===== src/rtl/fifo_wr_arbiter_pkg.sv =====
// fifo_arb_pkg
//   Shared types, default constants and the round-robin helper for the
//   FIFO write-side arbiter (and any read-side scheduler that reuses rr_pick).
//   Contents:
//     arb_state_e      - arbiter FSM states (IDLE, BURST)
//     DEF_DATA_WIDTH   - default word width (matches async_fifo wr_data)
//     DEF_NUM_REQ      - default number of requesters
//     DEF_MAX_BURST    - default maximum words per grant
//     MAX_REQ          - largest requester count next_rr supports
//     next_rr()        - round-robin winner search starting after 'last'
package fifo_arb_pkg;

    localparam int unsigned DEF_DATA_WIDTH = 16;
    localparam int unsigned DEF_NUM_REQ    = 4;
    localparam int unsigned DEF_MAX_BURST  = 8;
    localparam int unsigned MAX_REQ        = 8;

    typedef enum logic {
        IDLE  = 1'b0,
        BURST = 1'b1
    } arb_state_e;

    // Returns the first set bit of req_vec searching last+1, last+2, ...
    // modulo num_req. With no bit set, 'last' is returned unchanged.
    // The loop runs over the fixed MAX_REQ range so it unrolls statically.
    function automatic logic [2:0] next_rr(
        input logic [MAX_REQ-1:0] req_vec,
        input logic [2:0]         last,
        input int unsigned        num_req
    );
        logic [2:0]  win;
        logic        found;
        int unsigned idx;
        win   = last;
        found = 1'b0;
        for (int unsigned k = 1; k <= MAX_REQ; k++) begin
            if (k <= num_req) begin
                idx = (32'(last) + k) % num_req;
                if (!found && req_vec[3'(idx)]) begin
                    win   = 3'(idx);
                    found = 1'b1;
                end
            end
        end
        return win;
    endfunction

endpackage


===== src/rtl/fifo_wr_arbiter_if.sv =====
// fifo_wr_arbiter_if
//   Bundles the producer handshake and the async_fifo write port.
//   Signals:
//     req_valid    - per-requester word valid
//     req_data     - packed words, requester i at [i*DATA_WIDTH +: DATA_WIDTH]
//     req_ready    - per-requester accept
//     fifo_full    - async_fifo full flag
//     fifo_wr_en   - async_fifo write enable
//     fifo_wr_data - async_fifo write data
//   Modports:
//     slave  - the arbiter's view
//     master - the producers / FIFO view (drives valid, data and full)
interface fifo_wr_arbiter_if #(
    parameter int unsigned NUM_REQ    = 4,
    parameter int unsigned DATA_WIDTH = 16
) ();

    logic [NUM_REQ-1:0]            req_valid;
    logic [NUM_REQ*DATA_WIDTH-1:0] req_data;
    logic [NUM_REQ-1:0]            req_ready;
    logic                          fifo_full;
    logic                          fifo_wr_en;
    logic [DATA_WIDTH-1:0]         fifo_wr_data;

    modport slave (
        input  req_valid,
        input  req_data,
        input  fifo_full,
        output req_ready,
        output fifo_wr_en,
        output fifo_wr_data
    );

    modport master (
        output req_valid,
        output req_data,
        output fifo_full,
        input  req_ready,
        input  fifo_wr_en,
        input  fifo_wr_data
    );

endinterface


===== src/rtl/fifo_wr_arbiter_rr_pick.sv =====
// rr_pick
//   Combinational round-robin priority picker.
//   Ports:
//     req_vec    in  NUM_REQ          request bits
//     last_grant in  $clog2(NUM_REQ)  previous winner (search starts after it)
//     winner     out $clog2(NUM_REQ)  selected requester (last_grant if none)
//     any        out 1                at least one request bit set
module rr_pick
    import fifo_arb_pkg::*;
#(
    parameter int unsigned NUM_REQ = DEF_NUM_REQ
) (
    input  logic [NUM_REQ-1:0]         req_vec,
    input  logic [$clog2(NUM_REQ)-1:0] last_grant,
    output logic [$clog2(NUM_REQ)-1:0] winner,
    output logic                       any
);

    localparam int unsigned IDX_W = $clog2(NUM_REQ);

    logic [MAX_REQ-1:0] req_ext;
    logic [2:0]         last_ext;
    logic [2:0]         win_ext;

    always_comb begin
        req_ext                = '0;
        req_ext[NUM_REQ-1:0]   = req_vec;
        last_ext               = '0;
        last_ext[IDX_W-1:0]    = last_grant;
        win_ext                = next_rr(req_ext, last_ext, NUM_REQ);
        winner                 = win_ext[IDX_W-1:0];
        any                    = |req_vec;
    end

endmodule


===== src/rtl/fifo_wr_arbiter.sv =====
// fifo_wr_arbiter
//   Round-robin arbiter sharing the async_fifo write port between NUM_REQ
//   producers in the wr_clk domain. One producer is granted at a time for a
//   burst of up to MAX_BURST words; fifo_full stalls the burst without ending
//   it. Throughput and stall counters saturate at all-ones.
//   Ports:
//     wr_clk        in   write-domain clock
//     wr_rst        in   synchronous active-high reset
//     arb_en        in   1 = new grants allowed
//     wr_bus        if   producer handshake + FIFO write port (slave view)
//     grant_id      out  current or last grantee
//     busy          out  1 while bursting
//     words_written out  accepted words (saturating)
//     full_stalls   out  burst cycles spent with fifo_full=1 (saturating)
module fifo_wr_arbiter
    import fifo_arb_pkg::*;
#(
    parameter int unsigned NUM_REQ    = DEF_NUM_REQ,
    parameter int unsigned DATA_WIDTH = DEF_DATA_WIDTH,
    parameter int unsigned MAX_BURST  = DEF_MAX_BURST,
    parameter int unsigned CNT_WIDTH  = 32
) (
    input  logic                       wr_clk,
    input  logic                       wr_rst,
    input  logic                       arb_en,
    fifo_wr_arbiter_if.slave           wr_bus,
    output logic [$clog2(NUM_REQ)-1:0] grant_id,
    output logic                       busy,
    output logic [CNT_WIDTH-1:0]       words_written,
    output logic [CNT_WIDTH-1:0]       full_stalls
);

    localparam int unsigned IDX_W  = $clog2(NUM_REQ);
    localparam int unsigned BEAT_W = $clog2(MAX_BURST + 1);

    arb_state_e         state_q, state_d;
    logic [IDX_W-1:0]   grant_id_q, grant_id_d;
    logic [IDX_W-1:0]   last_grant_q, last_grant_d;
    logic [BEAT_W-1:0]  beat_cnt_q, beat_cnt_d;
    logic [CNT_WIDTH-1:0] words_q, words_d;
    logic [CNT_WIDTH-1:0] stalls_q, stalls_d;

    logic [IDX_W-1:0]   rr_winner;
    logic               rr_any;
    logic               grant_valid;
    logic               xfer;
    logic [NUM_REQ-1:0] ready;
    logic [BEAT_W-1:0]  beat_inc;

    rr_pick #(
        .NUM_REQ (NUM_REQ)
    ) u_rr_pick (
        .req_vec    (wr_bus.req_valid),
        .last_grant (last_grant_q),
        .winner     (rr_winner),
        .any        (rr_any)
    );

    // Transfer qualification; reset masks it combinationally so nothing is
    // accepted or written in a reset cycle even mid-burst.
    always_comb begin
        grant_valid = wr_bus.req_valid[grant_id_q];
        xfer        = (state_q == BURST) && grant_valid && !wr_bus.fifo_full && !wr_rst;
        ready       = '0;
        if (xfer) begin
            ready[grant_id_q] = 1'b1;
        end
    end

    assign wr_bus.req_ready    = ready;
    assign wr_bus.fifo_wr_en   = xfer;
    assign wr_bus.fifo_wr_data = wr_bus.req_data[32'(grant_id_q) * DATA_WIDTH +: DATA_WIDTH];

    always_comb begin
        state_d      = state_q;
        grant_id_d   = grant_id_q;
        last_grant_d = last_grant_q;
        beat_cnt_d   = beat_cnt_q;
        words_d      = words_q;
        stalls_d     = stalls_q;
        beat_inc     = beat_cnt_q + BEAT_W'(1);

        unique case (state_q)
            IDLE: begin
                if (arb_en && rr_any) begin
                    grant_id_d   = rr_winner;
                    last_grant_d = rr_winner;
                    beat_cnt_d   = '0;
                    state_d      = BURST;
                end
            end
            BURST: begin
                // Priority: transfer, then full (stall), then dropped valid.
                if (xfer) begin
                    beat_cnt_d = beat_inc;
                    if (beat_inc == BEAT_W'(MAX_BURST)) begin
                        state_d = IDLE;
                    end
                end else if (wr_bus.fifo_full) begin
                    if (stalls_q != '1) begin
                        stalls_d = stalls_q + CNT_WIDTH'(1);
                    end
                end else begin
                    state_d = IDLE;
                end
            end
            default: state_d = IDLE;
        endcase

        if (xfer && (words_q != '1)) begin
            words_d = words_q + CNT_WIDTH'(1);
        end
    end

    always_ff @(posedge wr_clk) begin
        if (wr_rst) begin
            state_q      <= IDLE;
            grant_id_q   <= '0;
            last_grant_q <= IDX_W'(NUM_REQ - 1);
            beat_cnt_q   <= '0;
            words_q      <= '0;
            stalls_q     <= '0;
        end else begin
            state_q      <= state_d;
            grant_id_q   <= grant_id_d;
            last_grant_q <= last_grant_d;
            beat_cnt_q   <= beat_cnt_d;
            words_q      <= words_d;
            stalls_q     <= stalls_d;
        end
    end

    assign grant_id      = grant_id_q;
    assign busy          = (state_q == BURST);
    assign words_written = words_q;
    assign full_stalls   = stalls_q;

endmodule


===== src/flat_wrapper.sv =====
// flat-port wrapper written by rule: the top's interface ports become plain ports
module fifo_wr_arbiter_flat import fifo_arb_pkg::*;
#(
    parameter int unsigned NUM_REQ    = DEF_NUM_REQ,
    parameter int unsigned DATA_WIDTH = DEF_DATA_WIDTH,
    parameter int unsigned MAX_BURST  = DEF_MAX_BURST,
    parameter int unsigned CNT_WIDTH  = 32
)
  (wr_clk, wr_rst, arb_en, grant_id, busy, words_written, full_stalls, wr_bus_req_valid, wr_bus_req_data, wr_bus_fifo_full, wr_bus_req_ready, wr_bus_fifo_wr_en, wr_bus_fifo_wr_data);
  fifo_wr_arbiter_if #(.NUM_REQ(NUM_REQ), .DATA_WIDTH(DATA_WIDTH)) wr_bus_i ();
  input  logic wr_clk;
  input  logic wr_rst;
  input  logic arb_en;
  output logic [$clog2(NUM_REQ)-1:0] grant_id;
  output logic busy;
  output logic [CNT_WIDTH-1:0] words_written;
  output logic [CNT_WIDTH-1:0] full_stalls;
  input wire logic [$bits(wr_bus_i.req_valid)-1:0] wr_bus_req_valid;
  input wire logic [$bits(wr_bus_i.req_data)-1:0] wr_bus_req_data;
  input wire logic [$bits(wr_bus_i.fifo_full)-1:0] wr_bus_fifo_full;
  output wire logic [$bits(wr_bus_i.req_ready)-1:0] wr_bus_req_ready;
  output wire logic [$bits(wr_bus_i.fifo_wr_en)-1:0] wr_bus_fifo_wr_en;
  output wire logic [$bits(wr_bus_i.fifo_wr_data)-1:0] wr_bus_fifo_wr_data;
  assign wr_bus_i.req_valid = wr_bus_req_valid;
  assign wr_bus_i.req_data = wr_bus_req_data;
  assign wr_bus_i.fifo_full = wr_bus_fifo_full;
  assign wr_bus_req_ready = wr_bus_i.req_ready;
  assign wr_bus_fifo_wr_en = wr_bus_i.fifo_wr_en;
  assign wr_bus_fifo_wr_data = wr_bus_i.fifo_wr_data;
  fifo_wr_arbiter #(.NUM_REQ(NUM_REQ), .DATA_WIDTH(DATA_WIDTH), .MAX_BURST(MAX_BURST), .CNT_WIDTH(CNT_WIDTH)) u_core (.wr_clk(wr_clk), .wr_rst(wr_rst), .arb_en(arb_en), .wr_bus(wr_bus_i), .grant_id(grant_id), .busy(busy), .words_written(words_written), .full_stalls(full_stalls));
endmodule

===== config.mk =====
export PLATFORM = asap7
export DESIGN_NAME = fifo_wr_arbiter_flat
export DESIGN_NICKNAME = d
export VERILOG_FILES = /design/src/rtl/fifo_wr_arbiter_pkg.sv /design/src/rtl/fifo_wr_arbiter_if.sv /design/src/rtl/fifo_wr_arbiter_rr_pick.sv /design/src/rtl/fifo_wr_arbiter.sv /design/src/flat_wrapper.sv
export SDC_FILE = /design/constraint.sdc
export NUM_CORES = 1
export LEC_CHECK = 0
export BUFFER_PORTS_ARGS = -buffer_cell BUFx2_ASAP7_75t_R
export CAP_MARGIN = 30
export CORE_UTILIZATION = 30
export CORNER = TC
export DETAILED_ROUTE_END_ITERATION = 7
export HOLD_SLACK_MARGIN = 12.0
export REMOVE_ABC_BUFFERS = 1
export SLEW_MARGIN = 20
export SYNTH_ARGS = -nofsm -noshare
export SYNTH_HDL_FRONTEND = slang
export SYNTH_SLANG_ARGS = --single-unit

===== constraint.sdc =====
# times in ps, capacitances in fF
create_clock -name wr_clk -period 720 [get_ports wr_clk]
set_clock_uncertainty 5 [all_clocks]
set_input_delay 72 -clock wr_clk [delete_from_list [all_inputs] [get_ports wr_clk]]
set_output_delay 72 -clock wr_clk [all_outputs]
set_load 2 [all_outputs]

### Word-level counts from Yosys, hierarchy flattened

Index checks and enable logic that the tools add are counted.

* flip-flop bits (word level): 73
* memories: 0
* latch bits: 0
* input bits: 72
* ROM bits: 0
* output and inout port bits: 88
* memory bits (writable): 0

* reductions and logical operators: 18
* add/sub/neg operators: 7
* div/mod/pow operators: 0
* order comparisons: 6
* bitwise logic cells: 2
* multiplexer cells: 28
* equal/unequal tests: 5
* $mul: 0
* shifts and indexed selects: 1

Operator list (number)
* 32-bit by 1-bit adder with 32-bit output (second input constant): 2
* 32-bit != test (second input constant): 2
* 64-bit by 7-bit variable part select with 16-bit output: 1
* 2-bit by 4-bit less-than comparator with 1-bit output (second input constant): 4
* 1-bit 2-to-1 mux: 13
* 4-bit 2-to-1 mux: 3
* 1-bit binary-select mux with 2-bit select: 5
* 1-bit logical AND: 9
* 2-bit 2-to-1 mux: 4
* 4-bit one-hot mux with 2 select lines: 1
* 1-bit zero test: 5
* 2-bit by 1-bit adder with 2-bit output (second input constant): 2
* 2-bit adder (second input constant): 2
* 4-bit by 1-bit adder with 4-bit output (second input constant): 1
* 4-bit equality test (second input constant): 1
* 2-bit AND reduction: 2
* 4-bit AND reduction: 1
* 4-bit OR reduction: 1
* 2-bit by 3-bit less-than comparator with 1-bit output (second input constant): 1
* 1-bit demux with 2-bit select: 1
* 2-bit by 1-bit greater-or-equal comparator with 1-bit output (second input constant): 1
* 2-bit by 1-bit != test with 1-bit output (second input constant): 1
* 2-bit != test (second input constant): 1
* 1-bit NOT: 2
* 1-bit one-hot mux with 2 select lines: 1

### Logic depth before layout (Yosys ltp)

Gate-level depths: netlist of the first run.

* word-level depth: 13
* depth in mapped cells: 9

### Hierarchy

Synthesis of the first run repeated with hierarchy kept, for this count alone.

* cell total of the unflattened synthesis: 578
* area, all modules: 67.316 sq um

By module, submodules not included
* fifo_wr_arbiter: seq. area each 21.287 sq um, area each 65.800 sq um, instances 1, cells an instance 562
* rr_pick: seq. area each 0.000 sq um, area each 1.516 sq um, instances 1, cells an instance 16

### Least setup slack after synthesis of the first run

No wires, ideal clock.

* path type: register -> register
* start point: register u_core.stalls_q[2] (netlist: u_core.full_stalls[2])
* end point: register u_core.stalls_q[29] (netlist: u_core.full_stalls[29])
* period minus slack after synthesis: 334.8 ps
* arrival time: 308.2 ps
* stages on the path, launching flop included: 8
* slack: 385.2 ps
* required time: 693.5 ps
* path through: DFFHQNx1 -> OR4x1 -> OR5x1 -> BUFx3 -> OR2x2 -> OR5x1 -> OA21x2 -> NOR3x2

* cells in the longest elaborated chain, start to end: 2
* elaborated cells between the ends (all ways): 3
* those cells by class: add/sub: 1; eq/ne: 1; reduce/logical: 1

Ends and longest elaborated chain
* start: declaration: RTL line fifo_wr_arbiter.sv:41 `logic [CNT_WIDTH-1:0] stalls_q, stalls_d;`
* start signal: assignment: RTL line fifo_wr_arbiter.sv:129 `stalls_q <= stalls_d;`
* branches (longest 2 deep; another with 32-bit by 1-bit adder with 32-bit output)

Several ways; the timed one is not identified.
A chain may end at the register's enable or synchronous reset.

### Final worst setup path of the first run

* start point: register u_core.grant_id_q[0] (netlist: u_core.grant_id[0])
* end point: output port wr_bus_req_ready[0]

* cells in the longest elaborated chain, start to end: 6
* elaborated cells between the ends (all ways): 11
* those cells by class: order compare: 2; mux: 5; reduce/logical: 4

Ends and longest elaborated chain
* start: declaration: RTL line fifo_wr_arbiter.sv:37 `logic [IDX_W-1:0] grant_id_q, grant_id_d;`
* start signal: assignment: RTL line fifo_wr_arbiter.sv:125 `grant_id_q <= grant_id_d;`
* branches (longest 5 deep; another with 2-bit by 3-bit less-than comparator with 1-bit output)
* 4-bit 2-to-1 mux *: RTL line fifo_wr_arbiter.sv:65 `if (xfer) begin`
* end: declaration: RTL line flat_wrapper.sv:21 `output wire logic [$bits(wr_bus_i.req_ready)-1:0] wr_bus_req_ready;`

Mark *: on every way between the ends. The select of a mux whose other input is x is not followed.

==> metrics.yaml, run 1 <==
yosys:
  synth_top_cell_by_area: "DFFHQNx1"
  syn_avg_cell_area_um2: 0.1172
  ys_top_cells_by_area: "DFFHQNx1 33%, AND2x2 7.2%, AO21x1 6.2%"
  synth-seq-cells: 73
  synth_top_area_share_pct: 32.55
  yosys-top-cells-count: "82 x INVx1, 73 x DFFHQNx1, 54 x AND2x2"
  ys_seq_area_share_pct: 32.55
  ys_warn_count: 1
  yosysMostFrequentCell: "INVx1"
  synth.distinct_cells: 35
  synthCells: 558
  netlist_area_um2: 65.39
  async_reset_ff_share_pct: 0
  ys.flop_type: "DFFHQNx1"
sta:
  setup-violations-final: 0
  fin_setup_tns_ps: 0
  maxSlewHeadroom_pct: 29.24
  rsz0062_at_grt: "no"
  slew_violations: 0
  whs_ps: 44.12
  fmax_mhz: 1650
  finalCritPeriodShare_pct: 84.20
  worst_slew_pin_slew_ps: 226.4
  hold_viol: 0
  fin_crit_ps: 606.2
cts:
  cts_tree: "done"
  path_clk_slew_ps: 25
  cts_sinks: 73
  ctsHoldBuffers: 0
  cts_max_level: 3
  clock_latency_ps: 64
  post_cts_resize_count: 0
  numCtsBuffers: 9
  root_buffer: "BUFx4"
  clk_path_buf_depth: 2
  cts_setup_buffers: 0
die:
  rows: 54
  fp.coreArea_um2: 214.2
  die_h_um: 16.76
  start_util_pct: 30.53
  dieArea_um2: 281.0
  dieWidth_um: 16.76
  ioPinCount: 160
global_route:
  grt.overflow.total: 0
  grt_pass1_vias: 4766
  grt_max_degree: 62
  grt_pass1_wl_mm: 2.368
  grt.total_usage_pct: 6.445
outcome:
  outcome: "finished clean"
placed_design:
  dp_hpwl_mm: 1.159
  place_congestion: 0.5346
  dp_cells: 797
  port_buffers: 159
job:
  maxCapViolCount: 0
power_and_ir_drop:
  p_per_area_nw_per_um2: 3476
  leakage_uw: 0.07611
  vdd_drop_max_v: 0.001371
detailed_routing:
  dr_wl_m3_um: 621
  wl_m2_um: 712
  ant_nets: 0
  drt-total-wl_mm: 1.538
  vias: 5286
  drt_pass1_iterations: 4
  wl_per_cell_um: 1.892
  vias_per_cell: 6.502
  drc: 0
  drt-initial-drc-count: 99
  dr_wl_m4_um: 144
setup_path:
  arrival_ps: 529
  critPathLaunchType: "register"
  worstSetupPathType: "register to output port"
  endpoint_kind: "output port"
  path_max_fanout: 21
  required_ps: 643
min_path:
  hp-class: "primary input to register"
cells_and_area:
  layout.nets: 772
  fillers: 1090
  layoutNonFillerInstCount: 813
  antenna_cells: 0
  drive_gt1_share_pct: 46.10
  syn_to_final_growth_pct: 23.03
==> state kept, by name (all words and copies together) (netlist names) <==
register	cells
u_core.full_stalls	32
u_core.words_written	32
u_core.beat_cnt_q	4
u_core.grant_id	2
u_core.last_grant_q	2
u_core.busy	1
==> routing by layer <==
| layer | global-route usage [%] | part of all wire (%) | vias up |
|---|---|---|---|
| M1 | - | - | 2167 |
| M2 | 16.74 | 46 | 2736 |
| M3 | 10.78 | 40 | 315 |
| M4 | 2.239 | 9.4 | 65 |
| M5 | 2.074 | 3.6 | 3 |
| M6 | 0 | 0.26 | 0 |
| M7 | 0 | 0 | - |
==> final cells by class <==
class	count	area (um2)	area share, %
clock buffer	15	2.391	2.972
clock inverter	1	0.07290	0.09061
inverter	82	3.601	4.476
multi-input combinational	373	38.19	47.46
sequential	73	21.29	26.46
tap	108	3.149	3.914
timing repair buffer	161	11.77	14.62
==> worst max-delay path, stage by stage (launching register included) <==
cell,delay (ps)
DFFHQNx1,111
INVx1,97
AO211x2,44
NAND3x1,73
INVx1,78
AND3x1,36
BUFx2,22
==> power breakdown <==
part | switching, uW | internal [uW]
Sequential | 3.16 | 121
Clock | 43.5 | 65.9
Combinational | 19.4 | 26.9
Total | 66.2 | 213
==> logic make-up (layout without fill, tap and decap cells) <==
kind of cell    count (synthesis)  count (layout)  synth area share [%]
flops                          73              73                 32.55
simple gates                  237             237                 34.16
buf+inv                       112             259                 9.052
compound gates                119             119                 20.00
xor+xnor                       17              17                 4.236
==> final timing paths <==
check	from	end	slack (ps)	cells past startpoint
hold reg to reg	u_core.words_written[31]$_SDFFE_PP0P_	u_core.words_written[31]$_SDFFE_PP0P_	53	1
hold / removal	wr_rst	u_core.full_stalls[26]$_SDFFE_PP0P_	44	2
setup / recovery	u_core.grant_id[0]$_SDFFE_PP0P_	wr_bus_req_ready[0]	114	6
setup reg to reg	u_core.grant_id[0]$_SDFFE_PP0P_	u_core.words_written[25]$_SDFFE_PP0P_	182	7
==> cell usage in the layout, fill, tap and decap left out, drive strengths merged <==
| master | Yosys | layout |
|---|---|---|
| NAND3 | 2 | 2 |
| OR2 | 30 | 30 |
| OA21 | 24 | 24 |
| BUF | 30 | 176 |
| AO21 | 46 | 46 |
| DFFHQN | 73 | 73 |
| AND4 | 3 | 3 |
| OR4 | 27 | 27 |
| AND5 | 2 | 2 |
| NAND2 | 19 | 19 |
| AOI211 | 4 | 4 |
| OA22 | 2 | 2 |
| XNOR2 | 17 | 17 |
| OR5 | 11 | 11 |
| AO221 | 1 | 1 |
| AND2 | 54 | 54 |
| NOR2 | 11 | 11 |
| AOI21 | 5 | 5 |
| NOR3 | 5 | 5 |
| OA211 | 13 | 13 |
| AO31 | 2 | 2 |
| INV | 82 | 83 |
| AO211 | 2 | 2 |
| AND3 | 39 | 39 |
| OR3 | 34 | 34 |
| OA31 | 1 | 1 |
| OAI21 | 19 | 19 |
==> per-stage QoR <==
step	setup WS, ps	instance area, um2	total power, uW	util (%)
2_1_floorplan	148.7	63.06	159.0	-
3_3_place_gp	181.5	77.99	175.6	36.42
3_5_place_dp	177.8	77.99	175.6	36.42
4_1_cts	101.6	80.45	281.6	37.57
5_1_grt	73.01	80.45	288.0	37.57
6_report	113.8	80.45	279.7	37.57
Note: power is estimated with default switching activity, not from simulation.
==> inputs of run 2 (changes only) <==
--- a/config.mk
+++ b/config.mk
@@ -5,6 +5,7 @@
 export SDC_FILE = /design/constraint.sdc
 export NUM_CORES = 1
 export LEC_CHECK = 0
+export ABC_AREA = 1
 export BUFFER_PORTS_ARGS = -buffer_cell BUFx2_ASAP7_75t_R
 export CAP_MARGIN = 30
 export CORE_UTILIZATION = 30
==> constraint.sdc (replaced) <==
# times in ps, capacitances in fF
create_clock -name wr_clk -period 520 [get_ports wr_clk]
set_clock_uncertainty 5 [all_clocks]
set_input_delay 52 -clock wr_clk [delete_from_list [all_inputs] [get_ports wr_clk]]
set_output_delay 52 -clock wr_clk [all_outputs]
set_load 2 [all_outputs]
==> run 2 against run 1 <==
Power rose by 22%. Global-route usage rose by 0.24 points. Die area rose by 28%. Hold slack worse by 17 ps. First-iteration DRC count increased by 17%. Worst setup slack lost 9.9 ps. Combinational power up 15%. Critical path type unchanged.
==> metrics.yaml, run 2 <==
outcome:
  outcome: "finished clean"
setup_path:
  crit_family: "simple AND/OR/NAND/NOR gates"
  rr_worst_depth: 8
  max_stage_delay_ps: 79
  timing.rr.start: "u_core.grant_id[0]$_SDFFE_PP0P_"
  regToRegEndpoint: "u_core.words_written[0]$_SDFFE_PP0P_"
  path_max_fanout: 18
  crit_chain: "NOR2x2 > NAND2x1 > OAI21x1 > OAI21x1 > INVx1 > AND2x2 > BUFx2"
  critPathMostFrequentCell: "OAI21x1"
  arrival_ps: 359
  required_ps: 463
  worstSetupPathType: "register to output port"
  critPathLaunchType: "register"
  endpoint_kind: "output port"
  reg2reg_slack_ps: 114
  cp_num_buf_inv: 2
  cp_slowest_cell: "DFFHQNx1"
  cp-startpoint: "u_core.grant_id[0]$_SDFFE_PP0P_"
cts:
  cts_sinks: 73
  path_clk_slew_ps: 23
  post_cts_resize_count: 0
  ctsHoldBuffers: 0
  clk_path_buf_depth: 2
  root_buffer: "BUFx4"
  cts_setup_buffers: 0
  clock_latency_ps: 65
  cts_tree: "done"
  cts_max_level: 3
  numCtsBuffers: 9
detailed_routing:
  wl_m2_um: 872
  drc: 0
  drt-total-wl_mm: 1.964
  top_layer: "M5"
  wl_per_cell_um: 1.892
  drt-initial-drc-count: 116
  dr_wl_m3_um: 848
  vias_per_cell: 6.403
  ant_nets: 0
  vias: 6646
  dr_wl_m4_um: 195
  drt_pass1_iterations: 4
global_route:
  grt_max_degree: 58
  grt_pass1_vias: 6211
  grt.overflow.total: 0
  grt_pass1_wl_mm: 3.129
  grt.total_usage_pct: 6.688
placed_design:
  dp_cells: 1023
  place_ws_ps: 124.2
  dp_hpwl_mm: 1.549
  dpl_cell_area_um2: 99.74
  place_congestion: 0.5553
  port_buffers: 159
yosys:
  ys_seq_area_share_pct: 24.65
  ys.flop_type: "DFFHQNx1"
  synth.distinct_cells: 30
  async_reset_ff_share_pct: 0
  netlist_area_um2: 86.34
  yosys-top-cells-count: "166 x NAND2x1, 120 x NOR2x1, 105 x INVx1"
  synth-seq-cells: 73
  yosysMostFrequentCell: "NAND2x1"
  ys_top_cells_by_area: "DFFHQNx1 25%, NAND2x1 17%, NOR2x1 12%"
  ys_warn_count: 1
  synth_top_area_share_pct: 24.65
  synth_top_cell_by_area: "DFFHQNx1"
  synthCells: 762
  syn_avg_cell_area_um2: 0.1133
min_path:
  whs_endpoint: "u_core.last_grant_q[0]$_SDFFE_PP1P_"
  hold_path.startpoint: "wr_rst"
  hp-class: "primary input to register"
  hold_depth: 3
sta:
  hold_viol: 0
  fmax_mhz: 2403
  worst_slew_pin_slew_ps: 174.3
  fin_crit_ps: 416.1
  fin_setup_tns_ps: 0
  setup-violations-final: 0
  rsz0062_at_grt: "no"
  slew_violations: 0
  fin_ws_ps: 103.9
  maxSlewHeadroom_pct: 45.52
  finalCritPeriodShare_pct: 80.03
cells_and_area:
  syn_to_final_growth_pct: 17.49
  final_cell_mix: "166 x NAND2x1, 160 x BUFx2, 120 x NOR2x1"
  antenna_cells: 0
  drive_gt1_share_pct: 26.59
  fillers: 1478
  layoutNonFillerInstCount: 1038
  layout.nets: 982
  final_common_cell: "NAND2x1"
  final_cell_area_um2: 101.4
die:
  dieWidth_um: 18.96
  rows: 62
  start_util_pct: 30.52
  fp.coreArea_um2: 282.9
  dieArea_um2: 359.6
  ioPinCount: 160
  die_h_um: 18.96
power_and_ir_drop:
  leakage_uw: 0.08333
  vdd_drop_max_v: 0.001173
  p_per_area_nw_per_um2: 3350
  total_power_uw: 339.9
job:
  maxCapViolCount: 0
==> run 2: worst max-delay path by stage <==
| stage | to | cells past startpoint |
|---|---|---|
| floorplan | u_core.words_written[21]$_SDFFE_PP0P_ | 9 |
| global placement | u_core.words_written[0]$_SDFFE_PP0P_ | 8 |
| finish | wr_bus_req_ready[3] | 7 |
| global route | wr_bus_req_ready[3] | 7 |
| CTS | wr_bus_req_ready[3] | 7 |
| detailed placement | u_core.words_written[0]$_SDFFE_PP0P_ | 8 |
==> run 2: layer usage <==
layer | up-vias | track usage, %
M3 | 318 | 12.05
M6 | 0 | 0
M1 | 2735 | -
M5 | 0 | 1.765
M4 | 55 | 2.630
M2 | 3538 | 16.33
M7 | - | 0
==> run 2: where the power goes <==
part	switching (uW)	internal, uW
Combinational	29.5	23.7
Clock	60.8	56.8
Sequential	2.16	167
Total	92.4	247
==> run 2: area by class of cell <==
class / instances / area (um2) / share of cell area (%)
Clock inverter: 1 / 0.07290 / 0.07186
Sequential cell: 73 / 21.29 / 20.98
Clock buffer: 14 / 1.633 / 1.610
Timing Repair Buffer: 163 / 12.00 / 11.83
Multi-Input combinational cell: 553 / 57.93 / 57.10
Tap cell: 124 / 3.616 / 3.564
Inverter: 110 / 4.913 / 4.843
==> run 2: worst register-to-register path, stage delays in order, from the launching register on <==
cell	delay [ps]
DFFHQNx1	79
NOR2x2	41
NAND2x1	25
OAI21x1	15
OAI21x1	50
AOI21x1	29
BUFx3	57
XOR2x2	81
NOR2x1	11
==> run 2: metrics by stage <==
| step | hold WS [ps] | utilization [%] |
|---|---|---|
| after floorplan | 41.71 | - |
| final | 26.64 | 35.85 |
| after detailed placement | 53.00 | 35.25 |
| after global placement | 52.93 | 35.25 |
| after CTS | 24.14 | 35.85 |
| after global routing | 22.84 | 35.85 |
==> run 2: logic make-up after synthesis <==
| kind of cell | synth area share (%) |
|---|---|
| AO/OA/AOI/OAI | 23.88 |
| AND/OR/NAND/NOR | 38.94 |
| XOR/XNOR | 4.272 |
| flip-flops | 24.65 |
| buffers and inverters | 8.257 |
